`config.mk`:
```
export PLATFORM = ihp-sg13g2
export DESIGN_NAME = laser_ram_arbiter_flat
export DESIGN_NICKNAME = d
export VERILOG_FILES = /design/src/rtl/laser_ram_arbiter_pkg.sv /design/src/rtl/laser_ram_arbiter_if.sv /design/src/rtl/laser_ram_arbiter_sync.sv /design/src/rtl/laser_ram_arbiter.sv /design/src/flat_wrapper.sv
export SDC_FILE = /design/constraint.sdc
export NUM_CORES = 1
export LEC_CHECK = 0
export BUFFER_PORTS_ARGS = -buffer_cell sg13g2_buf_2
export CAP_MARGIN = 40
export CORE_MARGIN = 24
export CORE_UTILIZATION = 30
export DETAILED_ROUTE_END_ITERATION = 8
export PLACE_DENSITY = 0.58
export SLEW_MARGIN = 5
export SYNTH_ARGS = -nofsm -noshare
export SYNTH_HDL_FRONTEND = slang
export SYNTH_SLANG_ARGS = --single-unit
```
`constraint.sdc`:
```
create_clock -name clk -period 1 [get_ports clk]
set_input_delay 0.05 -clock clk [delete_from_list [all_inputs] [get_ports clk]]
set_output_delay 0.05 -clock clk [all_outputs]
set_load 0.03 [all_outputs]
```
`src/rtl/laser_ram_arbiter_pkg.sv`:
```
// laser_ram_pkg: shared state encoding and decode constants for the Laser 310 SRAM arbiter
package laser_ram_pkg;
  typedef enum logic [2:0] {S_IDLE, S_Z80, S_LD_SETUP, S_LD_STROBE, S_LD_HOLD} state_t;
  localparam logic [3:0] IO_BANK_PORT = 4'b0111;
  localparam logic [4:0] WIN_LO = 5'b10111;
  localparam logic [4:0] WIN_HI = 5'b11111;
  localparam logic [1:0] BANK_RESET = 2'b01;
  // Offset compare wraps below WIN_LO, so one unsigned test covers both bounds
  function automatic logic in_window(input logic [4:0] a_hi);
    return 5'(a_hi - WIN_LO) <= 5'(WIN_HI - WIN_LO);
  endfunction
endpackage

```
`src/rtl/laser_ram_arbiter_if.sv`:
```
// laser_ram_arbiter_if: Z80, loader and SRAM signals shared by the arbiter and its environment
interface laser_ram_arbiter_if;
  logic [15:0] z80_a;
  logic [3:0]  z80_aio;
  logic [1:0]  z80_d10;
  logic        z80_mreq_n, z80_iorq_n, z80_rd_n, z80_wr_n;
  logic        ld_req, ld_we, ld_ack;
  logic [15:0] ld_addr;
  logic [7:0]  ld_wdata, ld_rdata;
  logic [15:0] ram_addr;
  logic [7:0]  ram_dout, ram_din;
  logic        ram_dq_oe, ram_cs_n, ram_oe_n, ram_we_n;
  logic [1:0]  bank;
  logic        led1, led2;
  modport slave (
    input  z80_a, z80_aio, z80_d10, z80_mreq_n, z80_iorq_n, z80_rd_n, z80_wr_n,
    input  ld_req, ld_we, ld_addr, ld_wdata, ram_din,
    output ld_ack, ld_rdata, ram_addr, ram_dout, ram_dq_oe, ram_cs_n, ram_oe_n, ram_we_n,
    output bank, led1, led2
  );
  modport master (
    output z80_a, z80_aio, z80_d10, z80_mreq_n, z80_iorq_n, z80_rd_n, z80_wr_n,
    output ld_req, ld_we, ld_addr, ld_wdata, ram_din,
    input  ld_ack, ld_rdata, ram_addr, ram_dout, ram_dq_oe, ram_cs_n, ram_oe_n, ram_we_n,
    input  bank, led1, led2
  );
endinterface

```
`src/rtl/laser_ram_arbiter_sync.sv`:
```
// laser_bus_sync: multi-stage synchronizer for the asynchronous Z80 strobes and I/O address bits
module laser_bus_sync #(
  parameter int W = 8,
  parameter int STAGES = 2,
  parameter logic [W-1:0] RST_VAL = '0
) (
  input  logic         clk,
  input  logic         rst_n,
  input  logic [W-1:0] i_d,
  output logic [W-1:0] o_q
);
  logic [STAGES-1:0][W-1:0] r_ff;
  always_ff @(posedge clk)
    if (!rst_n) r_ff <= {STAGES{RST_VAL}};
    else r_ff <= {r_ff[STAGES-2:0], i_d};
  assign o_q = r_ff[STAGES-1];
endmodule

```
`src/rtl/laser_ram_arbiter.sv`:
```
// laser_ram_arbiter: shares the cartridge SRAM between the Z80 window B800h-FFFFh and a loader port
module laser_ram_arbiter
  import laser_ram_pkg::*;
#(
  parameter int SYNC_STAGES = 2,
  parameter int LD_STROBE_CYC = 2
) (
  input logic clk,
  input logic rst_n,
  laser_ram_arbiter_if.slave bus
);
  state_t      r_state;
  logic [7:0]  r_cnt;
  logic [1:0]  r_bank;
  logic [15:0] r_addr;
  logic [7:0]  r_dout, r_rdata;
  logic        r_ack, r_cs_n, r_oe_n, r_we_n, r_dq_oe, r_led1, r_led2, r_iowr_d;
  logic        w_mreq_n, w_iorq_n, w_rd_n, w_wr_n, w_iowr, w_zrd, w_zwr, w_zreq;
  logic [3:0]  w_aio;
  logic [15:0] w_zaddr;
  laser_bus_sync #(.W(8), .STAGES(SYNC_STAGES), .RST_VAL(8'hF0)) u_sync (
    .clk  (clk),
    .rst_n(rst_n),
    .i_d  ({bus.z80_mreq_n, bus.z80_iorq_n, bus.z80_rd_n, bus.z80_wr_n, bus.z80_aio}),
    .o_q  ({w_mreq_n, w_iorq_n, w_rd_n, w_wr_n, w_aio})
  );
  assign w_iowr  = !w_iorq_n && !w_wr_n && w_aio == IO_BANK_PORT;
  assign w_zrd   = !w_mreq_n && !w_rd_n && w_wr_n;
  assign w_zwr   = !w_mreq_n && w_rd_n && !w_wr_n;
  assign w_zreq  = (w_zrd || w_zwr) && in_window(bus.z80_a[15:11]);
  // B800h-BFFFh is pinned to bank 0; the rest of the window follows the bank register
  assign w_zaddr = {bus.z80_a[15:11] == WIN_LO ? 2'b00 : r_bank, bus.z80_a[13:0]};
  always_ff @(posedge clk)
    if (!rst_n) begin
      r_state  <= S_IDLE;
      r_cnt    <= '0;
      r_bank   <= BANK_RESET;
      r_addr   <= '0;
      r_dout   <= '0;
      r_rdata  <= '0;
      r_ack    <= 1'b0;
      r_cs_n   <= 1'b1;
      r_oe_n   <= 1'b1;
      r_we_n   <= 1'b1;
      r_dq_oe  <= 1'b0;
      r_led1   <= 1'b0;
      r_led2   <= 1'b0;
      r_iowr_d <= 1'b0;
    end else begin
      r_iowr_d <= w_iowr;
      if (w_iowr && !r_iowr_d) r_bank <= bus.z80_d10 == 2'b00 ? BANK_RESET : bus.z80_d10;
      r_dout <= bus.ld_wdata;
      r_led1 <= !r_cs_n;
      r_led2 <= !r_we_n;
      r_ack  <= 1'b0;
      case (r_state)
        S_IDLE, S_Z80:
          if (w_zreq) begin
            r_state <= S_Z80;
            r_addr  <= w_zaddr;
            r_cs_n  <= 1'b0;
            r_oe_n  <= !w_zrd;
            r_we_n  <= !w_zwr;
            r_dq_oe <= 1'b0;
          end else if (bus.ld_req && r_state == S_IDLE) begin
            r_state <= S_LD_SETUP;
            r_addr  <= bus.ld_addr;
            r_cs_n  <= 1'b0;
            r_oe_n  <= 1'b1;
            r_we_n  <= 1'b1;
            r_dq_oe <= bus.ld_we;
          end else begin
            r_state <= S_IDLE;
            r_cs_n  <= 1'b1;
            r_oe_n  <= 1'b1;
            r_we_n  <= 1'b1;
            r_dq_oe <= 1'b0;
          end
        S_LD_SETUP: begin
          r_state <= S_LD_STROBE;
          r_cnt   <= '0;
          r_oe_n  <= bus.ld_we;
          r_we_n  <= !bus.ld_we;
        end
        S_LD_STROBE:
          if (r_cnt == 8'(LD_STROBE_CYC - 1)) begin
            r_state <= S_LD_HOLD;
            r_oe_n  <= 1'b1;
            r_we_n  <= 1'b1;
            r_ack   <= 1'b1;
            if (!bus.ld_we) r_rdata <= bus.ram_din;
          end else r_cnt <= r_cnt + 8'd1;
        S_LD_HOLD: begin
          r_state <= S_IDLE;
          r_cs_n  <= 1'b1;
          r_dq_oe <= 1'b0;
        end
        default: r_state <= S_IDLE;
      endcase
    end
  assign bus.ram_addr  = r_addr;
  assign bus.ram_dout  = r_dout;
  assign bus.ram_cs_n  = r_cs_n;
  assign bus.ram_oe_n  = r_oe_n;
  assign bus.ram_we_n  = r_we_n;
  assign bus.ram_dq_oe = r_dq_oe;
  assign bus.ld_ack    = r_ack;
  assign bus.ld_rdata  = r_rdata;
  assign bus.bank      = r_bank;
  assign bus.led1      = r_led1;
  assign bus.led2      = r_led2;
endmodule
```
`src/flat_wrapper.sv`:
```
// flat-port wrapper written by rule: the top's interface ports become plain ports
module laser_ram_arbiter_flat import laser_ram_pkg::*;
#(
  parameter int SYNC_STAGES = 2,
  parameter int LD_STROBE_CYC = 2
)
  (clk, rst_n, bus_z80_a, bus_z80_aio, bus_z80_d10, bus_z80_mreq_n, bus_z80_iorq_n, bus_z80_rd_n, bus_z80_wr_n, bus_ld_req, bus_ld_we, bus_ld_addr, bus_ld_wdata, bus_ram_din, bus_ld_ack, bus_ld_rdata, bus_ram_addr, bus_ram_dout, bus_ram_dq_oe, bus_ram_cs_n, bus_ram_oe_n, bus_ram_we_n, bus_bank, bus_led1, bus_led2);
  laser_ram_arbiter_if bus_i ();
  input logic clk;
  input logic rst_n;
  input wire logic [$bits(bus_i.z80_a)-1:0] bus_z80_a;
  input wire logic [$bits(bus_i.z80_aio)-1:0] bus_z80_aio;
  input wire logic [$bits(bus_i.z80_d10)-1:0] bus_z80_d10;
  input wire logic [$bits(bus_i.z80_mreq_n)-1:0] bus_z80_mreq_n;
  input wire logic [$bits(bus_i.z80_iorq_n)-1:0] bus_z80_iorq_n;
  input wire logic [$bits(bus_i.z80_rd_n)-1:0] bus_z80_rd_n;
  input wire logic [$bits(bus_i.z80_wr_n)-1:0] bus_z80_wr_n;
  input wire logic [$bits(bus_i.ld_req)-1:0] bus_ld_req;
  input wire logic [$bits(bus_i.ld_we)-1:0] bus_ld_we;
  input wire logic [$bits(bus_i.ld_addr)-1:0] bus_ld_addr;
  input wire logic [$bits(bus_i.ld_wdata)-1:0] bus_ld_wdata;
  input wire logic [$bits(bus_i.ram_din)-1:0] bus_ram_din;
  output wire logic [$bits(bus_i.ld_ack)-1:0] bus_ld_ack;
  output wire logic [$bits(bus_i.ld_rdata)-1:0] bus_ld_rdata;
  output wire logic [$bits(bus_i.ram_addr)-1:0] bus_ram_addr;
  output wire logic [$bits(bus_i.ram_dout)-1:0] bus_ram_dout;
  output wire logic [$bits(bus_i.ram_dq_oe)-1:0] bus_ram_dq_oe;
  output wire logic [$bits(bus_i.ram_cs_n)-1:0] bus_ram_cs_n;
  output wire logic [$bits(bus_i.ram_oe_n)-1:0] bus_ram_oe_n;
  output wire logic [$bits(bus_i.ram_we_n)-1:0] bus_ram_we_n;
  output wire logic [$bits(bus_i.bank)-1:0] bus_bank;
  output wire logic [$bits(bus_i.led1)-1:0] bus_led1;
  output wire logic [$bits(bus_i.led2)-1:0] bus_led2;
  assign bus_i.z80_a = bus_z80_a;
  assign bus_i.z80_aio = bus_z80_aio;
  assign bus_i.z80_d10 = bus_z80_d10;
  assign bus_i.z80_mreq_n = bus_z80_mreq_n;
  assign bus_i.z80_iorq_n = bus_z80_iorq_n;
  assign bus_i.z80_rd_n = bus_z80_rd_n;
  assign bus_i.z80_wr_n = bus_z80_wr_n;
  assign bus_i.ld_req = bus_ld_req;
  assign bus_i.ld_we = bus_ld_we;
  assign bus_i.ld_addr = bus_ld_addr;
  assign bus_i.ld_wdata = bus_ld_wdata;
  assign bus_i.ram_din = bus_ram_din;
  assign bus_ld_ack = bus_i.ld_ack;
  assign bus_ld_rdata = bus_i.ld_rdata;
  assign bus_ram_addr = bus_i.ram_addr;
  assign bus_ram_dout = bus_i.ram_dout;
  assign bus_ram_dq_oe = bus_i.ram_dq_oe;
  assign bus_ram_cs_n = bus_i.ram_cs_n;
  assign bus_ram_oe_n = bus_i.ram_oe_n;
  assign bus_ram_we_n = bus_i.ram_we_n;
  assign bus_bank = bus_i.bank;
  assign bus_led1 = bus_i.led1;
  assign bus_led2 = bus_i.led2;
  laser_ram_arbiter #(.SYNC_STAGES(SYNC_STAGES), .LD_STROBE_CYC(LD_STROBE_CYC)) u_core (.clk(clk), .rst_n(rst_n), .bus(bus_i));
endmodule
```
==> flow_metrics.tcl <==
set metrics [dict create \
    die_w_um 186.9 \
    grt_setup_unrepaired "yes" \
    cts-root-buf "buf_8" \
    rows 36 \
    core_area_um2 18880 \
    fp.dieH_um 186.9 \
    drt-pass1-iter-count 4 \
    ys_top_cells_by_area "dfrbpq_1 58%, a22oi_1 5.4%, o21ai_1 4.4%" \
    totalPowerFinal_mw 8.021 \
    worstSetupStartpointType "register" \
    ys_seq_area_frac 0.5839 \
    violations "fanout limit, setup timing" \
    cp-end-kind "register" \
    tapCellCount 0 \
    dpl_cell_area_um2 7486 \
    ant_nets 0 \
    path_cells "buf_8, nor4_2, nand3_1, buf_4, o21ai_1, a21oi_1" \
    max_freq_mhz 973.1 \
    worst_hold_path.num_cells 4 \
    portBuffers 102 \
    dp_cells 517 \
    num_vias 3091 \
    drt_iter0_drc 179 \
    crit_slowest_cell "dfrbpq_2" \
    combPwrFrac 0.088 \
    p_leak_nw 668.3 \
    layout.nets 655 \
    relSlewSlack 0.9246 \
    layout_commonest_cell "buf_2" \
    synthXorXnorAreaFrac 0.01505 \
    finalClockSkew_ps 3.545 \
    ys_ff_latch 69 \
    fin_ws_ps -27.65 \
    syn_avg_cell_area_um2 18.44 \
    drc 0 \
    syn_inst 314 \
    clk_pin_slew_worst_paths_ps 30 \
    antenna_found_initial 0 \
    cts_buffers 17 \
    ir_worst_vdd_uv 9991 \
    dieArea_um2 34940 \
    grt_pass1_vias 3225 \
    cts.sinks 69 \
    track_usage 0.05631 \
    p_sw_mw 1.413 \
    start_util 0.3067 \
    synthMuxAreaShare 0.003134 \
    worstMarginPinSlew_ps 189.0 \
    synthSimpleGateAreaFrac 0.2106 \
    min_period_ps 1028 \
    drv_cap 0 \
    overflow 0 \
    timing.rr.end "u_core.bus.ld_rdata[4]$_SDFFE_PN0P_" \
    yosys_warnings 1 \
    crit_type "register to register" \
    routed_wl_um 14410 \
    status "complete, but fails checks" \
    synth_comb_area_leader "simple AND/OR/NAND/NOR gates" \
    crit_required_ps 1170 \
    synth_compound_area_frac 0.1421 \
    r2r-start "u_core.r_cnt[4]$_SDFFE_PN0P_" \
    via_per_inst 5.135 \
    intPower_mw 6.607 \
    grt_max_degree 17 \
    insertion_delay_ps 290 \
    cts_max_level 4 \
    nFillCells 1129 \
    synth_top_cell_area_share 0.5839 \
    power.share.clock 0.428 \
    slew_viol_final 0 \
    power.density_nw_per_um2 871.1 \
    path_max_fanout 8 \
    seqPwrFrac 0.484 \
    p_sw_frac 0.1762 \
    hp-class "input pin to register" \
    yosysTopAreaCell "dfrbpq_1" \
    yosys.cell_types.count 31 \
    io_pins 103 \
    worstSetupEndpoint "u_core.bus.ld_rdata[4]$_SDFFE_PN0P_" \
    drv_fanout 1 \
    setup_violations 8 \
    ys.flop_type "dfrbpq_1" \
    final_cell_mix "118 x buf_2, 69 x tiehi, 62 x dfrbpq_1, 46 x buf_1, 41 x dlygate4sd3_1" \
    min_period_over_period 1.028 \
    whs_ps 36.93 \
    cpPeakStageDelay_ps 200 \
    grt_pass1_wl_um 21630 \
    layout-drive-gt1-share 0.2774 \
    r2r.worst_path.cells 6 \
    stdcell_area_um2 9208 \
    finish.utilization 0.4878 \
    dp_hpwl_um 10930 \
    finalHoldViolations 0 \
    routabilityCongestion 0.4913 \
    fin_cells 602 \
    synth_area_um2 5790 \
    area_growth_pct 59.04 \
    wl_per_cell_um 23.93 \
    cts_tree "done" \
    antenna_cells 0 \
    critPathArrivalTime_ps 1200 \
    cp-startpoint "u_core.r_cnt[4]$_SDFFE_PN0P_" \
    cts_buffer_depth 2 \
    r2r_slack_ps -30 \
]
power groups by stage:
stage,combinational (mW),clock (mW),sequential (mW)
final,0.708,3.43,3.88
after global routing,0.772,3.63,3.89
after CTS,0.688,3.50,3.88
after detailed placement,0.581,0,3.91
after global placement,0.574,0,3.90
after floorplan,0.251,0,3.97
worst min path at each step:
| stage | from | end | slack, ps |
|---|---|---|---|
| 2_1_floorplan | bus_ld_wdata[0] | u_core.bus.ram_dout[0]$_SDFF_PN0_ | 140 |
| 3_3_place_gp | bus_ld_wdata[6] | u_core.bus.ram_dout[6]$_SDFF_PN0_ | 210 |
| 3_5_place_dp | bus_ld_wdata[5] | u_core.bus.ram_dout[5]$_SDFF_PN0_ | 210 |
| 4_1_cts | bus_z80_a[2] | u_core.bus.ram_addr[2]$_SDFFE_PN0P_ | 20 |
| 5_1_grt | bus_z80_d10[0] | u_core.bus.bank[0]$_SDFFE_PN1P_ | 20 |
| 6_report | bus_z80_d10[0] | u_core.bus.bank[0]$_SDFFE_PN1P_ | 40 |
logic make-up (layout without fill, tap and decap cells):
group	after synthesis	in the layout
multiplexers	1	1
flip-flops	69	69
other	1	69
AO/OA/AOI/OAI	81	81
XOR/XNOR	6	6
buffers and inverters	30	250
AND/OR/NAND/NOR	126	126
critical path, delay by kind of cell (launching register included):
family,cells,cell delay [ps]
buffers and inverters,2,230
DFF,1,200
and+or+nand+nor,2,310
AOI/OAI and AO/OA,2,170
routing by layer:
metal | global-route usage | vias up | wire length, um
Metal5 | 0 | - | 0
Metal4 | 0.0002606 | 0 | 193
Metal3 | 0.07556 | 44 | 5171
Metal2 | 0.1592 | 1374 | 9039
Metal1 | - | 1673 | -
what timing repair did:
| item | CTS | global route |
|---|---|---|
| pin swaps | 17 | 29 |
| cloned | 0 | 0 |
| hold endpoints to repair | 42 | 0 |
| gates resized for setup | 14 | 16 |
| setup buffers | 8 | 9 |
| hold buffers | 41 | 0 |
| setup endpoints to repair | 28 | 39 |
through the flow:
step	setup slack (ps)	TNS, ps
finish	-27.65	-146.4
global route	-95.62	-1781
CTS	-13.62	-51.26
detailed placement	-76.86	-1391
global placement	-73.82	-992.6
floorplan	42.26	0
cell usage after synthesis (2+ instances only):
master	n
xnor2_1	6
buf_4	4
nand2_1	11
nand4_1	4
and3_1	15
a221oi_1	5
nand3b_1	5
buf_1	7
a21oi_1	17
nor3_1	8
nand3_1	10
o21ai_1	28
a22oi_1	29
nand2b_2	2
nand2b_1	22
and2_1	20
inv_1	7
buf_2	11
nor4_1	5
dfrbpq_1	69
nor2_1	15
nor2b_1	5
state kept, by name (all words and copies together) (netlist names):
| signal | count |
|---|---|
| u_core.bus.ram_addr | 16 |
| u_core.bus.ld_rdata | 8 |
| u_core.bus.ram_dout | 8 |
| u_core.r_cnt | 8 |
| u_core.u_sync.o_q | 8 |
| u_core.u_sync.r_ff | 8 |
| u_core.r_state | 3 |
| u_core.bus.bank | 2 |
| u_core.bus.ld_ack | 1 |
| u_core.bus.led1 | 1 |
| u_core.bus.led2 | 1 |
| u_core.bus.ram_cs_n | 1 |
| u_core.bus.ram_dq_oe | 1 |
| u_core.bus.ram_oe_n | 1 |
| u_core.bus.ram_we_n | 1 |
| u_core.r_iowr_d | 1 |
cell type report:
cell class,instances,area [um2],share of cell area
sequential,69,3393,0.3685
timing repair buffer,214,2250,0.2443
multi-input combinational,214,2210,0.2400
clock buffer,17,749.3,0.08138
tie,69,500.8,0.05438
clock inverter,11,59.88,0.006502
inverter,8,45.36,0.004926
Note: power is estimated with default switching activity, not from simulation.
